$ cat src/rtl/sprite_bitmap_writer_if.sv
// ============================================================================
// Module   : sprite_bitmap_writer_if
// Purpose  : Host-to-sprite-store row write channel (valid/ready plus a
//            restart strobe that abandons a partially written image).
// Revision : 1.0 - initial release
// ============================================================================
`default_nettype none

interface sprite_bitmap_writer_if #(
  parameter int WIDTH = 8
);
  logic             wr_valid;
  logic [WIDTH-1:0] wr_data;
  logic             wr_ready;
  logic             wr_restart;

  // Host side: drives rows, observes acceptance
  modport master (
    output wr_valid,
    output wr_data,
    output wr_restart,
    input  wr_ready
  );

  // Sprite store side: consumes rows, reports acceptance
  modport slave (
    input  wr_valid,
    input  wr_data,
    input  wr_restart,
    output wr_ready
  );
endinterface

`default_nettype wire

$ cat src/rtl/sprite_bitmap_writer.sv
// ============================================================================
// Module   : sprite_bitmap_writer
// Purpose  : Double-buffered writable sprite bitmap. The host fills the back
//            bank one row per beat; the finished image is swapped to the front
//            bank on the next vsync rising edge so the renderer's
//            combinational row lookup never shows a half-written sprite.
// Options  : SPRITE_WRITER_HMIRROR_EN - store each accepted row bit-reversed
//            (horizontal mirror applied at write time).
// Revision : 1.0 - initial release
// ============================================================================
`default_nettype none

module sprite_bitmap_writer #(
  parameter int WIDTH = 8,
  parameter int ROWS  = 16
) (
  input  wire logic                    clk,
  input  wire logic                    reset,    // synchronous, active-low
  input  wire logic                    vsync,
  sprite_bitmap_writer_if.slave        wr,
  input  wire logic [$clog2(ROWS)-1:0] yofs,
  output logic      [WIDTH-1:0]        bits,
  output logic                         pending,
  output logic                         swapped
);

  localparam int AW = $clog2(ROWS);
  localparam logic [AW-1:0] LAST_ROW = AW'(ROWS - 1);

  typedef enum logic [0:0] {
    FILL      = 1'b0,
    WAIT_SWAP = 1'b1
  } state_t;

  state_t           state_q;
  logic             front_q;
  logic [AW-1:0]    row_cnt_q;
  logic             vsync_q;
  logic             swapped_q;
  logic [WIDTH-1:0] bank_q [2][ROWS];

  logic             vsync_rise;
  logic [WIDTH-1:0] row_store;

  // Frame start: vsync high now, low last cycle
  assign vsync_rise = vsync & ~vsync_q;

  // Row value as it lands in the back bank
`ifdef SPRITE_WRITER_HMIRROR_EN
  for (genvar i = 0; i < WIDTH; i++) begin : g_hmirror
    assign row_store[i] = wr.wr_data[WIDTH-1-i];
  end
`else
  assign row_store = wr.wr_data;
`endif

  // Acceptance depends only on state and restart, and is held off during reset
  assign wr.wr_ready = reset & (state_q == FILL) & ~wr.wr_restart;
  assign pending     = reset & (state_q == WAIT_SWAP);
  assign swapped     = reset & swapped_q;

  // Renderer lookup: front bank, zero latency
  assign bits = bank_q[front_q][yofs];

  // Fill / wait-for-swap sequencing, bank writes and buffer swap
  always_ff @(posedge clk) begin
    if (!reset) begin
      for (int b = 0; b < 2; b++) begin
        for (int r = 0; r < ROWS; r++) begin
          bank_q[b][r] <= '0;
        end
      end
      front_q   <= 1'b0;
      row_cnt_q <= '0;
      state_q   <= FILL;
      vsync_q   <= 1'b0;
      swapped_q <= 1'b0;
    end else begin
      vsync_q   <= vsync;
      swapped_q <= 1'b0;
      case (state_q)
        FILL: begin
          // A vsync edge here is deliberately dropped: no complete image yet
          if (wr.wr_restart) begin
            row_cnt_q <= '0;
          end else if (wr.wr_valid) begin
            bank_q[~front_q][row_cnt_q] <= row_store;
            if (row_cnt_q == LAST_ROW) begin
              row_cnt_q <= '0;
              state_q   <= WAIT_SWAP;
            end else begin
              row_cnt_q <= row_cnt_q + AW'(1);
            end
          end
        end
        WAIT_SWAP: begin
          // Completed image is locked in; only a fresh frame start releases it
          if (vsync_rise) begin
            front_q   <= ~front_q;
            state_q   <= FILL;
            swapped_q <= 1'b1;
          end
        end
        default: state_q <= FILL;
      endcase
    end
  end

endmodule

`default_nettype wire

$ cat src/flat_wrapper.sv
// flat-port wrapper written by rule: the top's interface ports become plain ports
module sprite_bitmap_writer_flat 
#(
  parameter int WIDTH = 8,
  parameter int ROWS  = 16
)
  (clk, reset, vsync, yofs, bits, pending, swapped, wr_wr_valid, wr_wr_data, wr_wr_restart, wr_wr_ready);
  sprite_bitmap_writer_if #(.WIDTH(WIDTH)) wr_i ();
  input  wire logic clk;
  input  wire logic reset;
  input  wire logic vsync;
  input  wire logic [$clog2(ROWS)-1:0] yofs;
  output logic      [WIDTH-1:0] bits;
  output logic pending;
  output logic swapped;
  input wire logic [$bits(wr_i.wr_valid)-1:0] wr_wr_valid;
  input wire logic [$bits(wr_i.wr_data)-1:0] wr_wr_data;
  input wire logic [$bits(wr_i.wr_restart)-1:0] wr_wr_restart;
  output wire logic [$bits(wr_i.wr_ready)-1:0] wr_wr_ready;
  assign wr_i.wr_valid = wr_wr_valid;
  assign wr_i.wr_data = wr_wr_data;
  assign wr_i.wr_restart = wr_wr_restart;
  assign wr_wr_ready = wr_i.wr_ready;
  sprite_bitmap_writer #(.WIDTH(WIDTH), .ROWS(ROWS)) u_core (.clk(clk), .reset(reset), .vsync(vsync), .wr(wr_i), .yofs(yofs), .bits(bits), .pending(pending), .swapped(swapped));
endmodule
$ cat config.mk
export PLATFORM = ihp-sg13g2
export DESIGN_NAME = sprite_bitmap_writer_flat
export DESIGN_NICKNAME = d
export VERILOG_FILES = /design/src/rtl/sprite_bitmap_writer_if.sv /design/src/rtl/sprite_bitmap_writer.sv /design/src/flat_wrapper.sv
export SDC_FILE = /design/constraint.sdc
export NUM_CORES = 1
export LEC_CHECK = 0
export BUFFER_PORTS_ARGS = -buffer_cell sg13g2_buf_2
export CAP_MARGIN = 10
export CORE_MARGIN = 20
export CORE_UTILIZATION = 62
export DETAILED_ROUTE_END_ITERATION = 10
export PLACE_DENSITY_LB_ADDON = 0.25
export SYNTH_ARGS = -nofsm -noshare
export SYNTH_HDL_FRONTEND = slang
export SYNTH_SLANG_ARGS = --single-unit
$ cat constraint.sdc
create_clock -name clk -period 1.5 [get_ports clk]
set_input_delay 0.15 -clock clk [delete_from_list [all_inputs] [get_ports clk]]
set_output_delay 0.15 -clock clk [all_outputs]
set_load 0.01 [all_outputs]
$ cat ihp-sg13g2_excerpts/config.mk
# Excerpt of ihp-sg13g2/config.mk
# The design's config.mk overrides what is set with ?=.
export DONT_USE_CELLS += \
sg13g2_lgcp_1 \
sg13g2_sighold \
sg13g2_slgcp_1 \
sg13g2_dfrbp_2
export IO_PLACER_V ?= Metal2
export IO_PLACER_H ?= Metal3
export MIN_ROUTING_LAYER    ?= Metal2
export MAX_ROUTING_LAYER    ?= Metal5
$ cat ihp-sg13g2_excerpts/tech.lef
# Excerpt of ihp-sg13g2/lef/sg13g2_tech.lef
LAYER Metal2
  TYPE ROUTING ;
  DIRECTION VERTICAL ;
  PITCH 0.48 ;
  WIDTH 0.20 ;
END Metal2
LAYER Metal3
  TYPE ROUTING ;
  DIRECTION HORIZONTAL ;
  PITCH 0.42 ;
  WIDTH 0.20 ;
END Metal3
LAYER Metal4
  TYPE ROUTING ;
  DIRECTION VERTICAL ;
  PITCH 0.48 ;
  WIDTH 0.20 ;
END Metal4
LAYER Metal5
  TYPE ROUTING ;
  DIRECTION HORIZONTAL ;
  PITCH 0.42 ;
  WIDTH 0.20 ;
END Metal5
# Excerpt of ihp-sg13g2/lef/sg13g2_stdcell.lef
SITE CoreSite
  CLASS CORE ;
  SIZE 0.48 BY 3.78 ;
END CoreSite
$ cat ihp-sg13g2_excerpts/setRC.tcl
# Excerpt of ihp-sg13g2/setRC.tcl
# kohm/um and pF/um, for estimates until the routed wires are extracted.
set_layer_rc -layer Metal2 -resistance 2.53519E-03 -capacitance 1.69121E-04
set_layer_rc -layer Metal3 -resistance 1.54329E-03 -capacitance 1.82832E-04
set_layer_rc -layer Metal4 -resistance 6.31424E-04 -capacitance 1.66454E-04
set_layer_rc -layer Metal5 -resistance 6.84051E-04 -capacitance 8.57431E-05
set_wire_rc -signal -resistance 2.07259E-03 -capacitance 1.73072E-04
set_wire_rc -clock -resistance 2.48603E-03 -capacitance 1.44812E-04
$ cat ihp-sg13g2_excerpts/cells.lib
/* Parts of the Liberty data used for synthesis and timing (excerpt, values as in the source). It
   holds, for a selection of cell families, the type with the most instances after synthesis of the
   first run. It also covers part of the worst setup path after synthesis of the first run. Some of
   that path's arcs have their delay table, in full. Of an arc's conditions, only those that set its
   delay on the path are kept. Everything else is left out. */
/* ihp-sg13g2/lib/sg13g2_stdcell_typ_1p20V_25C.lib */
library (sg13g2_stdcell_typ_1p20V_25C) {
  delay_model : table_lookup;
  capacitive_load_unit (1,pf);
  leakage_power_unit : "1pW";
  time_unit : "1ns";
  voltage_unit : "1V";
  nom_temperature : 25;
  nom_voltage : 1.2;
  operating_conditions (sg13g2_stdcell_typ_1p20V_25C) {
    process : 1;
    temperature : 25;
    voltage : 1.2;
  }
  lu_table_template (TIMING_DELAY_7x7ds1) {
    variable_1 : input_net_transition;
    variable_2 : total_output_net_capacitance;
  }
  cell (sg13g2_a221oi_1) {
    area : 14.5152;
    pin (Y) {
      direction : "output";
      function : "!((A1*A2)+(B1*B2)+C1)";
      max_capacitance : 0.3;
      timing () {
        related_pin : "B1";
        timing_sense : negative_unate;
        timing_type : combinational;
        when : "(A1 * !A2 * B2 * !C1)";
        cell_rise (TIMING_DELAY_7x7ds1) {
          index_1 ("0.0186, 0.0966, 0.174, 0.3294, 0.6408, 1.263, 2.5074");
          index_2 ("0.001, 0.0234, 0.039, 0.0648, 0.108, 0.18, 0.3");
          values ( \
            "0.0954356, 0.296232, 0.433787, 0.660945, 1.04095, 1.67418, 2.72955", \
            "0.122105, 0.32595, 0.464102, 0.691878, 1.0722, 1.70558, 2.76193", \
            "0.141586, 0.351917, 0.490416, 0.718543, 1.0994, 1.73289, 2.78956", \
            "0.169938, 0.40228, 0.54362, 0.772564, 1.15366, 1.78748, 2.84372", \
            "0.207464, 0.48954, 0.64349, 0.881386, 1.26593, 1.90095, 2.95675", \
            "0.254606, 0.618826, 0.801697, 1.06937, 1.4767, 2.12261, 3.17955", \
            "0.323366, 0.80188, 1.03714, 1.36095, 1.83484, 2.5348, 3.6255" \
          );
        }
      }
    }
    pin (A1) {
      direction : "input";
      capacitance : 0.00296655;
    }
    pin (A2) {
      direction : "input";
      capacitance : 0.00300247;
    }
    pin (B1) {
      direction : "input";
      capacitance : 0.00292453;
    }
    pin (B2) {
      direction : "input";
      capacitance : 0.00302059;
    }
    pin (C1) {
      direction : "input";
      capacitance : 0.0028559;
    }
  }
  cell (sg13g2_dfrbpq_1) {
    area : 48.9888;
    cell_leakage_power : 510.516;
    pin (Q) {
      direction : "output";
      function : "IQ";
      max_capacitance : 0.3;
    }
    pin (CLK) {
      direction : "input";
      capacitance : 0.00276968;
    }
    pin (D) {
      direction : "input";
      capacitance : 0.00141962;
    }
    pin (RESET_B) {
      direction : "input";
      capacitance : 0.00508666;
    }
    ff (IQ,IQN) {
      clear : "RESET_B'";
      clocked_on : "CLK";
      next_state : "D";
    }
  }
  cell (sg13g2_mux2_1) {
    area : 18.144;
    cell_leakage_power : 246.339;
    pin (X) {
      direction : "output";
      function : "(!S*A0)+(S*A1)";
      max_capacitance : 0.3;
    }
    pin (A0) {
      direction : "input";
      capacitance : 0.00278055;
    }
    pin (A1) {
      direction : "input";
      capacitance : 0.00288461;
    }
    pin (S) {
      direction : "input";
      capacitance : 0.00505031;
    }
  }
  cell (sg13g2_mux4_1) {
    area : 38.1024;
    pin (X) {
      direction : "output";
      function : "(A0*(!S0*!S1))+(A1*(S0*!S1))+(A2*(!S0*S1))+(A3*(S0*S1))";
      max_capacitance : 0.3;
      timing () {
        related_pin : "S0";
        timing_sense : negative_unate;
        timing_type : combinational;
        when : "(A2 * !A3 * S1)";
        cell_fall (TIMING_DELAY_7x7ds1) {
          index_1 ("0.0186, 0.0966, 0.174, 0.3294, 0.6408, 1.263, 2.5074");
          index_2 ("0.001, 0.0234, 0.039, 0.0648, 0.108, 0.18, 0.3");
          values ( \
            "0.194835, 0.275779, 0.316005, 0.376246, 0.473544, 0.633285, 0.898353", \
            "0.234428, 0.315231, 0.355565, 0.416041, 0.513167, 0.672991, 0.938279", \
            "0.259685, 0.3404, 0.380296, 0.440952, 0.538142, 0.697789, 0.963171", \
            "0.296848, 0.377372, 0.417106, 0.477745, 0.574825, 0.734406, 0.999884", \
            "0.352369, 0.433161, 0.472763, 0.533236, 0.630368, 0.789764, 1.05485", \
            "0.432988, 0.514317, 0.554269, 0.61458, 0.711835, 0.871289, 1.13639", \
            "0.545097, 0.628162, 0.66899, 0.729649, 0.827378, 0.987331, 1.25271" \
          );
        }
      }
    }
    pin (A0) {
      direction : "input";
      capacitance : 0.0027824;
    }
    pin (A1) {
      direction : "input";
      capacitance : 0.00275974;
    }
    pin (A2) {
      direction : "input";
      capacitance : 0.00278105;
    }
    pin (A3) {
      direction : "input";
      capacitance : 0.00284281;
    }
    pin (S0) {
      direction : "input";
      capacitance : 0.00824878;
    }
    pin (S1) {
      direction : "input";
      capacitance : 0.00501805;
    }
  }
  cell (sg13g2_nand2_1) {
    area : 7.2576;
    cell_leakage_power : 81.2456;
    pin (Y) {
      direction : "output";
      function : "!(A*B)";
      max_capacitance : 0.3;
    }
    pin (A) {
      direction : "input";
      capacitance : 0.00288593;
    }
    pin (B) {
      direction : "input";
      capacitance : 0.00297812;
    }
  }
  cell (sg13g2_o21ai_1) {
    area : 9.072;
    cell_leakage_power : 126.64;
    pin (Y) {
      direction : "output";
      function : "!((A1+A2)*B1)";
      max_capacitance : 0.3;
    }
    pin (A1) {
      direction : "input";
      capacitance : 0.00337155;
    }
    pin (A2) {
      direction : "input";
      capacitance : 0.0033406;
    }
    pin (B1) {
      direction : "input";
      capacitance : 0.00320963;
    }
  }
}
======== Yosys cells after proc, flatten, opt, wreduce, memory -nomap -nowiden ========
Memories as Yosys holds them, arrays and structs flattened. A register that Yosys moved wholly into a read port is not among the register bits.
Cells that the tools add are included.
storage, ports and cells
  flip-flop bits (word level) ............. 8
  bits in latches ......................... 0
  bits in writable memories ............... 256
  memory bits (read-only) ................. 0
  output and inout port bits .............. 11
  memories ................................ 1
operators by class
  $add $sub $neg .......................... 1
  $mul .................................... 0
  div/mod/pow operators ................... 0
  order comparisons ....................... 3
  equal/unequal tests ..................... 1
  shifts and indexed selects .............. 0
  muxes and demuxes ....................... 25
  bitwise operators ....................... 11
  reduce and logical (&&, ||, !) cells .... 6
memory list
  memory         words  bits a word  rd ports  clocked after Yosys merged registers in  write ports  line                        source
  u_core.bank_q  2      128          1         1                                        2            sprite_bitmap_writer.sv:40  logic [WIDTH-1:0] bank_q [2][ROWS];
operator list
  operator                                                               number
  128-bit two-way mux                                                    3
  128-bit OR reduction                                                   1
  8-bit binary-select mux with 4-bit select                              1
  8-bit demux with 4-bit select                                          1
  8-bit two-way mux                                                      3
  1-bit two-way mux                                                      13
  4-bit two-way mux                                                      3
  5-bit >= comparator (second input constant)                            2
  4-bit NOT with 5-bit output                                            2
  2-bit AND reduction                                                    3
  1-bit AND                                                              5
  5-bit by 1-bit < comparator with 1-bit output (second input constant)  1
  4-bit by 1-bit adder with 4-bit output (second input constant)         1
  4-bit == test (second input constant)                                  1
  1-bit NOT                                                              4
  1-bit one-hot mux with 2 select lines                                  1
  2-bit nonzero test                                                     1
  1-bit logical AND                                                      1

======== Depth between registers and ports, before layout ========
Gate-level depths: netlist of the first run.
  depth after elaboration ................. 8
  depth in mapped cells ................... 10

======== Worst setup path before layout of the first run ========
No wires, ideal clock.
  path kind ............................... input port to output port
  from .................................... input port yofs[1]
  to ...................................... output port bits[1]
  data arrival time ....................... 1.145 ns
  data required time ...................... 1.350 ns
  path slack .............................. 0.205 ns
  cell stages on the path ................. 6
  path buffers ............................ 3
  cell sequence ........................... buf_2 buf_2 buf_2 mux4_1 a221oi_1 nand2_1
on the way
  longest elaborated chain between the ends .. 4
ends and longest elaborated chain
  what                                                  line                        source
  start: declaration                                    flat_wrapper.sv:12          input wire logic [$clog2(ROWS)-1:0] yofs;
  4-bit NOT with 5-bit output (implied by the code)     sprite_bitmap_writer.sv:63  assign bits = bank_q[front_q][yofs];
  8-bit binary-select mux with 4-bit select             sprite_bitmap_writer.sv:63
  8-bit two-way mux (implied by the code) (2 in a row)  sprite_bitmap_writer.sv:63
  end: declaration                                      flat_wrapper.sv:13          output logic [WIDTH-1:0] bits;
Every way passes these cells. The select of a mux whose other input is x is not followed.

======== Cells and area after synthesis of the first run, for the excerpt's cell types ========
cells by type
  cell                           number  area (um^2)
  o21ai_1                        314     2,848.6
  dfrbpq_1                       265     12,982.0
  nand2_1                        246     1,785.4
  mux2_1                         80      1,451.5
  mux4_1                         38      1,447.9
  a221oi_1                       9       130.6
  types not in the excerpt (27)  375     3,775.4
  all cells                      1,327   24,421.5

======== Worst setup path after synthesis of the first run, arc by arc ========
No wires, ideal clock.
start of the path
  path kind ............................... input port to output port
  input arrival ........................... 0.1500 ns
arc by arc
  cell      arc    edges       input transition (ns)  fanout  load capacitance (pF)  cell delay (ns)
  buf_2     A->X   rise->rise  0.0000                 6       0.0158                 0.0697
  buf_2     A->X   rise->rise  0.0430                 10      0.0842                 0.1907
  buf_2     A->X   rise->rise  0.1797                 10      0.0846                 0.2448
  mux4_1    S0->X  rise->fall  0.1811                 1       0.0029                 0.2684
  a221oi_1  B1->Y  fall->rise  0.0403                 1       0.0029                 0.1202
  nand2_1   A->Y   rise->fall  0.1075                 1       0.0100                 0.1013
end of the path
  data arrival time ....................... 1.1450 ns
  data required time ...................... 1.3500 ns
  path slack .............................. 0.2050 ns

==> results.txt, run 1 <==
The sum of routed wire segments on Metal2 came out at 26500 um. The CTS tree is built. The required time of the critical path came out at 1.35 ns. Global routing used 12.0% of the available tracks. For this run, the number of Yosys warnings is 1.

Sorting the synthesized cells by area gives the leading types as sg13g2_dfrbpq_1 53%, sg13g2_o21ai_1 12%, sg13g2_nand2_1 7.3%. The Metal4 wirelength from detailed routing came out at 3700 um. The most common cell in the synthesized netlist is sg13g2_o21ai_1. The total length of routed Metal3 wires came out at 22300 um. The final cycle utilization of the critical path came out at 113%. The width of the die is 238 um. The proportion of power drawn by combinational gates came out at 4.1%.

The post-placement cell area came out at 26800 um2. The first global-routing pass estimated 78600 um of wire. The synthesized area came out at 24400 um2. At the pin with the least slew margin, the transition time is 0.294 ns. The prevailing post-synth register cell is sg13g2_dfrbpq_1. The clock tree synthesis step divided the H-tree into 3 levels.

The endpoint arrival time on the critical path is 1.55 ns. The core region is 38200 um2. STA classifies the critical path endpoint as an output port. The worst path in the final design needs a cycle of 1.70 ns, including I/O delays and setup. The flip-flop and latch count after synthesis came out at 265. For this design the ratio of total power to cell area is 582 nW/um2.

The kind of start point of the critical path is a register. The clock drives 265 sinks. The via density per instance is 6.37. The cell total after placement is 1667. The floorplan step defined a die boundary enclosing 56900 um2. The top achievable clock speed came out at 0.588 GHz. The fraction of power consumed by the clock network is 38.5%. In this run the remaining antenna-violating nets after routing total 0. The clock buffer count from CTS came out at 43. A synthesized cell averages 18.4 um2. The via count of the first global-routing pass came out at 10688.

The count of buffers inserted at the top-level ports is 27. The post-detailed-routing wire length is 52500 um. The cell row count came out at 51. The final estimated routing congestion in global placement came out at 0.508.

The leftover overflow at the end of global routing came out at 0. The switching power as a share of total power came out at 15.7%. The clock transition at the registers of the reported paths is 0.02 ns.

Setup slack on the critical path of the routed design comes to -0.201 ns. The final cell area excluding filler cells is 29300 um2. The net count reported at finish came out at 1733. Once layout is complete, the cells apart from fillers number 1722.

The worst hold path belongs to the class in2reg. The top-level I/O count came out at 28. In this design, the stage delay of the slowest critical-path cell is 0.26 ns.

Summed over all instances, the cell type with the most area after synthesis is sg13g2_dfrbpq_1. The internal power is 14.4 mW. In this run the vertical extent of the chip is 238 um. VDD sags by at most 14.6 mV.

The final hold violation count was 0. The leakage component of the power came out at 757 nW. The flow inserted 0 tap cells. The total setup violations reported at the end of the flow is 8. After detailed routing, the number of remaining DRC violations is 0. The initial core utilization is 63.9%. The max-slew violation count came out at 0. Across the run, the number of max-cap violations was 0. Sorting the synthesized cells by how often they occur yields 314 x sg13g2_o21ai_1, 265 x sg13g2_dfrbpq_1, 246 x sg13g2_nand2_1. The flow ran to the end, but the final reports show violations. The clock latency at the later pin of the worst-skew pair came out at 0.31 ns. The number of antenna violations at the first check in global routing came to 0. The post-synthesis instance total came out at 1327. The checks that failed: setup timing. Clock tree synthesis selected as its root buffer the cell sg13g2_buf_8. The number of detailed-routing iterations run before antenna repair came out at 5. The power spent charging and discharging nets came out at 2.67 mW.

Setup total negative slack on the finished layout was measured at -1.25 ns. Walking the worst path, the cells encountered are buf_8, buf_8, buf_2, mux2_1, mux4_1, a22oi_1, nand3_1, buf_2. The total number of vias is 10975. Relative to the synthesized area, the layout overhead comes to 19.9%.

Entering global routing, the biggest net connects 9 pins. In this run, the number of DRC markers left after iteration 0 of detailed routing was 775. The sum of net half-perimeters after detailed placement came out at 39900 um. The maximum fanout encountered on the critical timing path came out at 4. The buffer levels on the longest clock path came out at 3.

The number of different library cells used by synthesis comes to 33. The proportion of layout cells with a drive suffix above 1 came out at 11.8%. The number of diodes is 0. Registers are responsible for 57.4% of the overall power. The fraction of synthesized cell area taken by the top area cell type came out at 53.2%. The worst setup skew after layout is 0.00646 ns. Setup repair after global routing could not meet its margin everywhere.

For this design, the slowest cell found on the critical path is sg13g2_mux4_1. The layout has 1576 filler cells. The worst pin sits at a relative slew slack of 88.3%. The sequential share of the synthesized area came out at 53.2%. The number of max-fanout violations in the final report came out at 0.

The critical path in this run is classified as reg2out. Dividing the detail-routed wire length by the instance count gives 30.5 um.
[power by group through the flow]
stage	combinational (mW)	clock, mW	sequential (mW)
floorplan	0.480	0	9.83
global placement	0.653	0	9.85
detailed placement	0.664	0	9.85
CTS	0.675	6.55	9.77
global route	0.761	6.82	9.78
finish	0.703	6.55	9.77
[layout by cell type (no fill, tap or decap), types with 20 or more instances in the layout]
| master | instances |
|---|---|
| sg13g2_nand2_1 | 246 |
| sg13g2_nor2_1 | 32 |
| sg13g2_buf_2 | 69 |
| sg13g2_and2_1 | 20 |
| sg13g2_buf_1 | 117 |
| sg13g2_dfrbpq_1 | 264 |
| sg13g2_mux2_1 | 77 |
| sg13g2_buf_16 | 45 |
| sg13g2_o21ai_1 | 314 |
| sg13g2_mux4_1 | 38 |
| sg13g2_nand3_1 | 54 |
| sg13g2_buf_8 | 26 |
| sg13g2_tiehi | 265 |
[through the flow]
stage               utilization, %  worst slack [ns]  power [mW]  hold WS, ns
floorplan                        -             0.205        10.3        0.241
global route                  76.6            -0.313        17.4       0.0728
CTS                           76.4            -0.165        17.0       0.0707
finish                        76.6            -0.201        17.0       0.0968
detailed placement            70.1           -0.0980        10.5        0.276
global placement              70.1           -0.0315        10.5        0.272
[worst paths after layout]
path / startpoint / end / slack, ns / cells after the start
min: wr_wr_data[6] / u_core.bank_q[0][22]$_SDFFCE_PN0P_ / 0.1 / 3
min reg2reg: u_core.bank_q[1][20]$_DFFE_PP_ / u_core.bank_q[1][20]$_DFFE_PP_ / 0.29 / 2
max: register / bits[3] / -0.20 / 8
max reg2reg: u_core.row_cnt_q[0]$_SDFFE_PN0P_ / u_core.bank_q[1][16]$_DFFE_PP_ / 0.10 / 5
[critical path, delay by kind of cell, from the launching register on]
family	cells	cell delay, ns
AOI/OAI and AO/OA	1	0.14
muxes	2	0.42
buffers and inverters	4	0.35
and+or+nand+nor	1	0.15
DFF	1	0.19
[final cells by class]
class | instances | area (um2) | share of cell area (%)
Clock buffer | 50 | 2070 | 7.08
Sequential cell | 265 | 13000 | 44.3
Inverter | 16 | 87.1 | 0.297
Multi-Input combinational cell | 903 | 9930 | 33.9
Clock inverter | 1 | 5.44 | 0.0186
Timing Repair Buffer | 222 | 2280 | 7.78
Tie cell | 265 | 1920 | 6.57
[state kept, by name, indices dropped and copies added (netlist names), named ones only]
name,count
u_core.front_q,1
u_core.bank_q,256
u_core.vsync_q,1
u_core.swapped_q,1
u_core.state_q,1
u_core.row_cnt_q,4
[cell families after synthesis]
logic type | Yosys count | synth area share [%]
and+or+nand+nor | 426 | 14.3
AOI/OAI and AO/OA | 358 | 14.0
DFF | 265 | 53.2
buffers and inverters | 158 | 6.52
muxes | 118 | 11.9
xor gates and xnor gates | 1 | 0.0594
other | 1 | 0.0297
[repair_timing]
| item | 4_1_cts | 5_1_grt |
|---|---|---|
| gates resized for setup | 45 | 4 |
| setup buffers | 0 | 4 |
| hold buffers | 1 | 0 |
| pin swaps | 11 | 10 |
| setup endpoints to repair | 70 | 9 |
| endpoints found under the hold margin | 1 | 0 |
[metal layers]
layer   GRT usage (%)  vias to the layer above  share of wire (%)
Metal5         0.0241                        -              0.091
Metal4          0.509                        5                7.0
Metal3           18.3                      494                 42
Metal2           30.6                     5079                 51
Metal1              -                     5397                  -
Note: power is estimated with default switching activity, not from simulation.
==> run 2: changes to the inputs <==
==> constraint.sdc (replaced) <==
create_clock -name clk -period 1.5 [get_ports clk]
set_input_delay 0.45 -clock clk [delete_from_list [all_inputs] [get_ports clk]]
set_output_delay 0.45 -clock clk [all_outputs]
set_load 0.01 [all_outputs]
==> run 2 against run 1 <==
  * The flow still finishes with violations (setup timing)
  * Sequential share of layout area decreased by 1.8 points
  * Cell area up 4.4%
  * First-iteration DRC count up 29%
  * Count of clock-buffer cells in the layout did not move
  * Global-route usage up 0.59 points
  * Critical endpoint is now bits[7]
  * Largest cell class unchanged
  * Highest routed layer unchanged
==> results.txt, run 2 (synthesis results as in run 1) <==
Run status: complete, but fails checks (unchanged). Violated checks: setup timing (unchanged). The core area is 38200 um2 (unchanged).

The number of antenna violations at the first check in global routing is 0 (unchanged). The number of hold buffers added after CTS came out at 0 (was 1). The final cell area excluding filler cells is 30600 um2 (was 29300 um2).

The clock buffer count from CTS came out at 43 (unchanged). The post-layout minimum cycle time is 1.97 ns (was 1.70 ns). The post-route core utilization is 79.9% (was 76.6%). The cell total after placement came out at 1729 (was 1667). The cell depth of the worst min-delay path is 2 (was 3).

The worst-case register-to-register setup slack came out at 0.17 ns (was 0.10 ns). The kind of start point of the critical path was a register (unchanged). The sum of routed wire segments on Metal2 is 28400 um (was 26500 um). The worst-case setup margin in the final layout came out at -0.473 ns (was -0.201 ns). The leftover overflow at the end of global routing is 0 (unchanged).

The worst setup slack after placement is -0.382 ns (was -0.0980 ns). The total length of routed Metal3 wires came to 22300 um (about the same). The number of H-tree levels is 3 (unchanged). The fill cell instance count of the final layout came out at 1474 (was 1576). The final estimated routing congestion in global placement came out at 0.513 (was 0.508). The worst hold path class is reg2reg (was in2reg). The leakage component of the power is 708 nW (was 757 nW). The initial core utilization was 63.9% (unchanged).

The pin slew with the least headroom to its limit came out at 0.362 ns (was 0.294 ns). The endpoint arrival time on the critical path is 1.52 ns (was 1.55 ns). The worst setup skew after layout is 0.00603 ns (was 0.00646 ns). The buffer levels on the longest clock path is 3 (unchanged).

The number of DRC markers in iteration 0 came to 1001 (was 775). The post-placement cell area came to 28200 um2 (was 26800 um2). The final non-filler cell total was 1786 (was 1722).

Largest registers: u_core.bank_q x256, u_core.row_cnt_q x4 (unchanged). The combined global-route utilization of all metal layers was 12.6% (was 12.0%). The clock latency at the later pin of the worst-skew pair came out at 0.31 ns (about the same).

The layout overhead on the synthesized area is 25.1% (was 19.9%). The number of sinks driven by the clock tree came out at 265 (unchanged). The source of the worst hold timing path is u_core.bank_q[1][29]$_DFFE_PP_ (was wr_wr_data[6]). The number of detailed-routing iterations run before antenna repair came out at 4 (was 5). The top achievable clock speed came out at 0.507 GHz (was 0.588 GHz). The end point of the worst hold path was u_core.bank_q[1][29]$_DFFE_PP_ (was u_core.bank_q[0][22]$_SDFFCE_PN0P_). The CTS tree was built (unchanged).

The pin count of the biggest net entering global routing came to 9 (unchanged). The final hold violation count came to 0 (unchanged). The net count reported at finish is 1797 (was 1733).

The top-level I/O count came out at 28 (unchanged). Commonest cells after routing, fill and taps aside: 314 x sg13g2_o21ai_1, 265 x sg13g2_tiehi, 264 x sg13g2_dfrbpq_1 (unchanged). The number of diodes is 0 (unchanged).

The maximum fanout encountered on the critical timing path came out at 8 (was 4). The endpoint type of the worst setup path is an output port (unchanged). The top layer used by detailed routing is Metal5 (unchanged). The total number of vias came out at 11405 (was 10975). The max-slew violation count is 0 (unchanged). The count of buffers inserted at the top-level ports came out at 27 (unchanged).

The power per cell area is 561 nW/um2 (was 582 nW/um2). The residual DRC count is 0 (unchanged). The width of the die came out at 238 um (unchanged). The number of max-cap violations came out at 0 (unchanged).

The Metal4 wirelength from detailed routing came out at 4190 um (was 3700 um). The die span in y came to 238 um (unchanged). The average wire per standard cell came out at 30.9 um (was 30.5 um). The required time of the critical path came out at 1.05 ns (was 1.35 ns). The via density per instance came out at 6.39 (was 6.37). The first-pass GRT wire length is 82500 um (was 78600 um).

The proportion of layout cells with a drive suffix above 1 is 15.6% (was 11.8%). The cell row count came out at 51 (unchanged). The count of nets left with antenna violations after detail routing came out at 0 (unchanged). The number of flip-flops in the largest register came to 256 (unchanged).

The area occupied by registers is 13000 um2 (unchanged). The worst voltage drop across the vdd grid is 8.09 mV (was 14.6 mV). The commonest non-fill, non-tap cell in the layout is sg13g2_o21ai_1 (unchanged). The number of max-fanout violations in the final report came out at 0 (unchanged).

The number of well-tap cells placed came out at 0 (unchanged). Unrepaired setup endpoints after global routing: yes (unchanged). The multi-input logic area is 9910 um2 (was 9930 um2). The capture instance of the worst register-to-register path is u_core.bank_q[1][63]$_DFFE_PP_ (was u_core.bank_q[1][16]$_DFFE_PP_). The clock root buffer is sg13g2_buf_8 (unchanged).

The depth of the worst register-to-register path came out at 6 (was 5). The sum of net half-perimeters after detailed placement came out at 41800 um (was 39900 um). The clock transition at the registers of the reported paths was 0.03 ns (was 0.02 ns). The register ranked first by flip-flop count is u_core.bank_q (unchanged).

The critical register-to-register path startpoint is u_core.row_cnt_q[0]$_SDFFE_PN0P_ (unchanged). The via count of the first global-routing pass is 11085 (was 10688). The post-detailed-routing wire length came to 55100 um (was 52500 um). The type of the worst setup path is reg2out (unchanged). The worst max-slew margin expressed relative to the limit is 85.6% (was 88.3%). The die area is 56900 um2 (unchanged). The final cycle utilization of the critical path was 132% (was 113%). The total setup violations reported at the end of the flow was 8 (unchanged).
[run 2: cell count changes in the layout (fill, tap and decap cells not counted), moves of 2 or more]
cell	previous run	this run
sg13g2_buf_8	26	60
sg13g2_buf_4	14	45
sg13g2_buf_1	117	104
sg13g2_buf_2	69	81
sg13g2_nor2_1	32	34
sg13g2_nor2_2	7	5
[run 2: routing by layer]
| layer | GRT usage, % | up-vias |
|---|---|---|
| Metal1 | - | 5532 |
| Metal2 | 32.8 | 5339 |
| Metal3 | 18.3 | 521 |
| Metal4 | 0.776 | 13 |
| Metal5 | 0.0844 | - |
[run 2: power breakdown]
group | internal (mW) | total, mW | switching [mW]
logic | 0.310 | 0.800 | 0.489
clock network | 4.40 | 6.57 | 2.17
registers | 9.73 | 9.77 | 0.0453
[run 2: worst max path at each step]
stage | slack, ns | from | depth (start not counted) | endpoint
floorplan | -0.06 | yofs[1] | 6 | bits[1]
global placement | -0.34 | yofs[0] | 7 | bits[2]
detailed placement | -0.38 | yofs[2] | 7 | bits[3]
CTS | -0.45 | register | 9 | bits[1]
global route | -0.56 | register | 10 | bits[7]
finish | -0.47 | register | 10 | bits[7]
[run 2: what timing repair did]
item	CTS	global route
cloned	0	0
hold endpoints to repair	0	0
gates resized for setup	15	8
setup buffers	6	0
pin swaps	8	5
endpoints found under the setup margin	8	9
[run 2: worst max-delay path, cell delays in order, from the launching register on]
cell             delay [ns]
sg13g2_dfrbpq_2        0.20
sg13g2_buf_8           0.10
sg13g2_buf_16          0.08
sg13g2_buf_16          0.07
sg13g2_buf_8           0.06
sg13g2_mux2_1          0.16
sg13g2_o21ai_1         0.16
sg13g2_nor4_2          0.08
sg13g2_a221oi_1        0.10
sg13g2_nand2_1         0.10
sg13g2_buf_2           0.10
[run 2: metrics by stage]
step	hold WS, ns	total power, mW	TNS (ns)
final	0.283	17.1	-3.36
after floorplan	0.262	10.3	-0.301
after global routing	0.283	17.4	-4.17
after CTS	0.284	17.1	-3.45
after detailed placement	0.277	10.6	-17.06
after global placement	0.272	10.6	-11.58
[run 2: area by class of cell]
class | instances | share of cell area (%)
sequential | 265 | 42.5
multi-input combinational | 903 | 32.4
timing repair buffer | 286 | 11.7
clock buffer | 50 | 6.78
tie | 265 | 6.29
inverter | 16 | 0.285
clock inverter | 1 | 0.0178
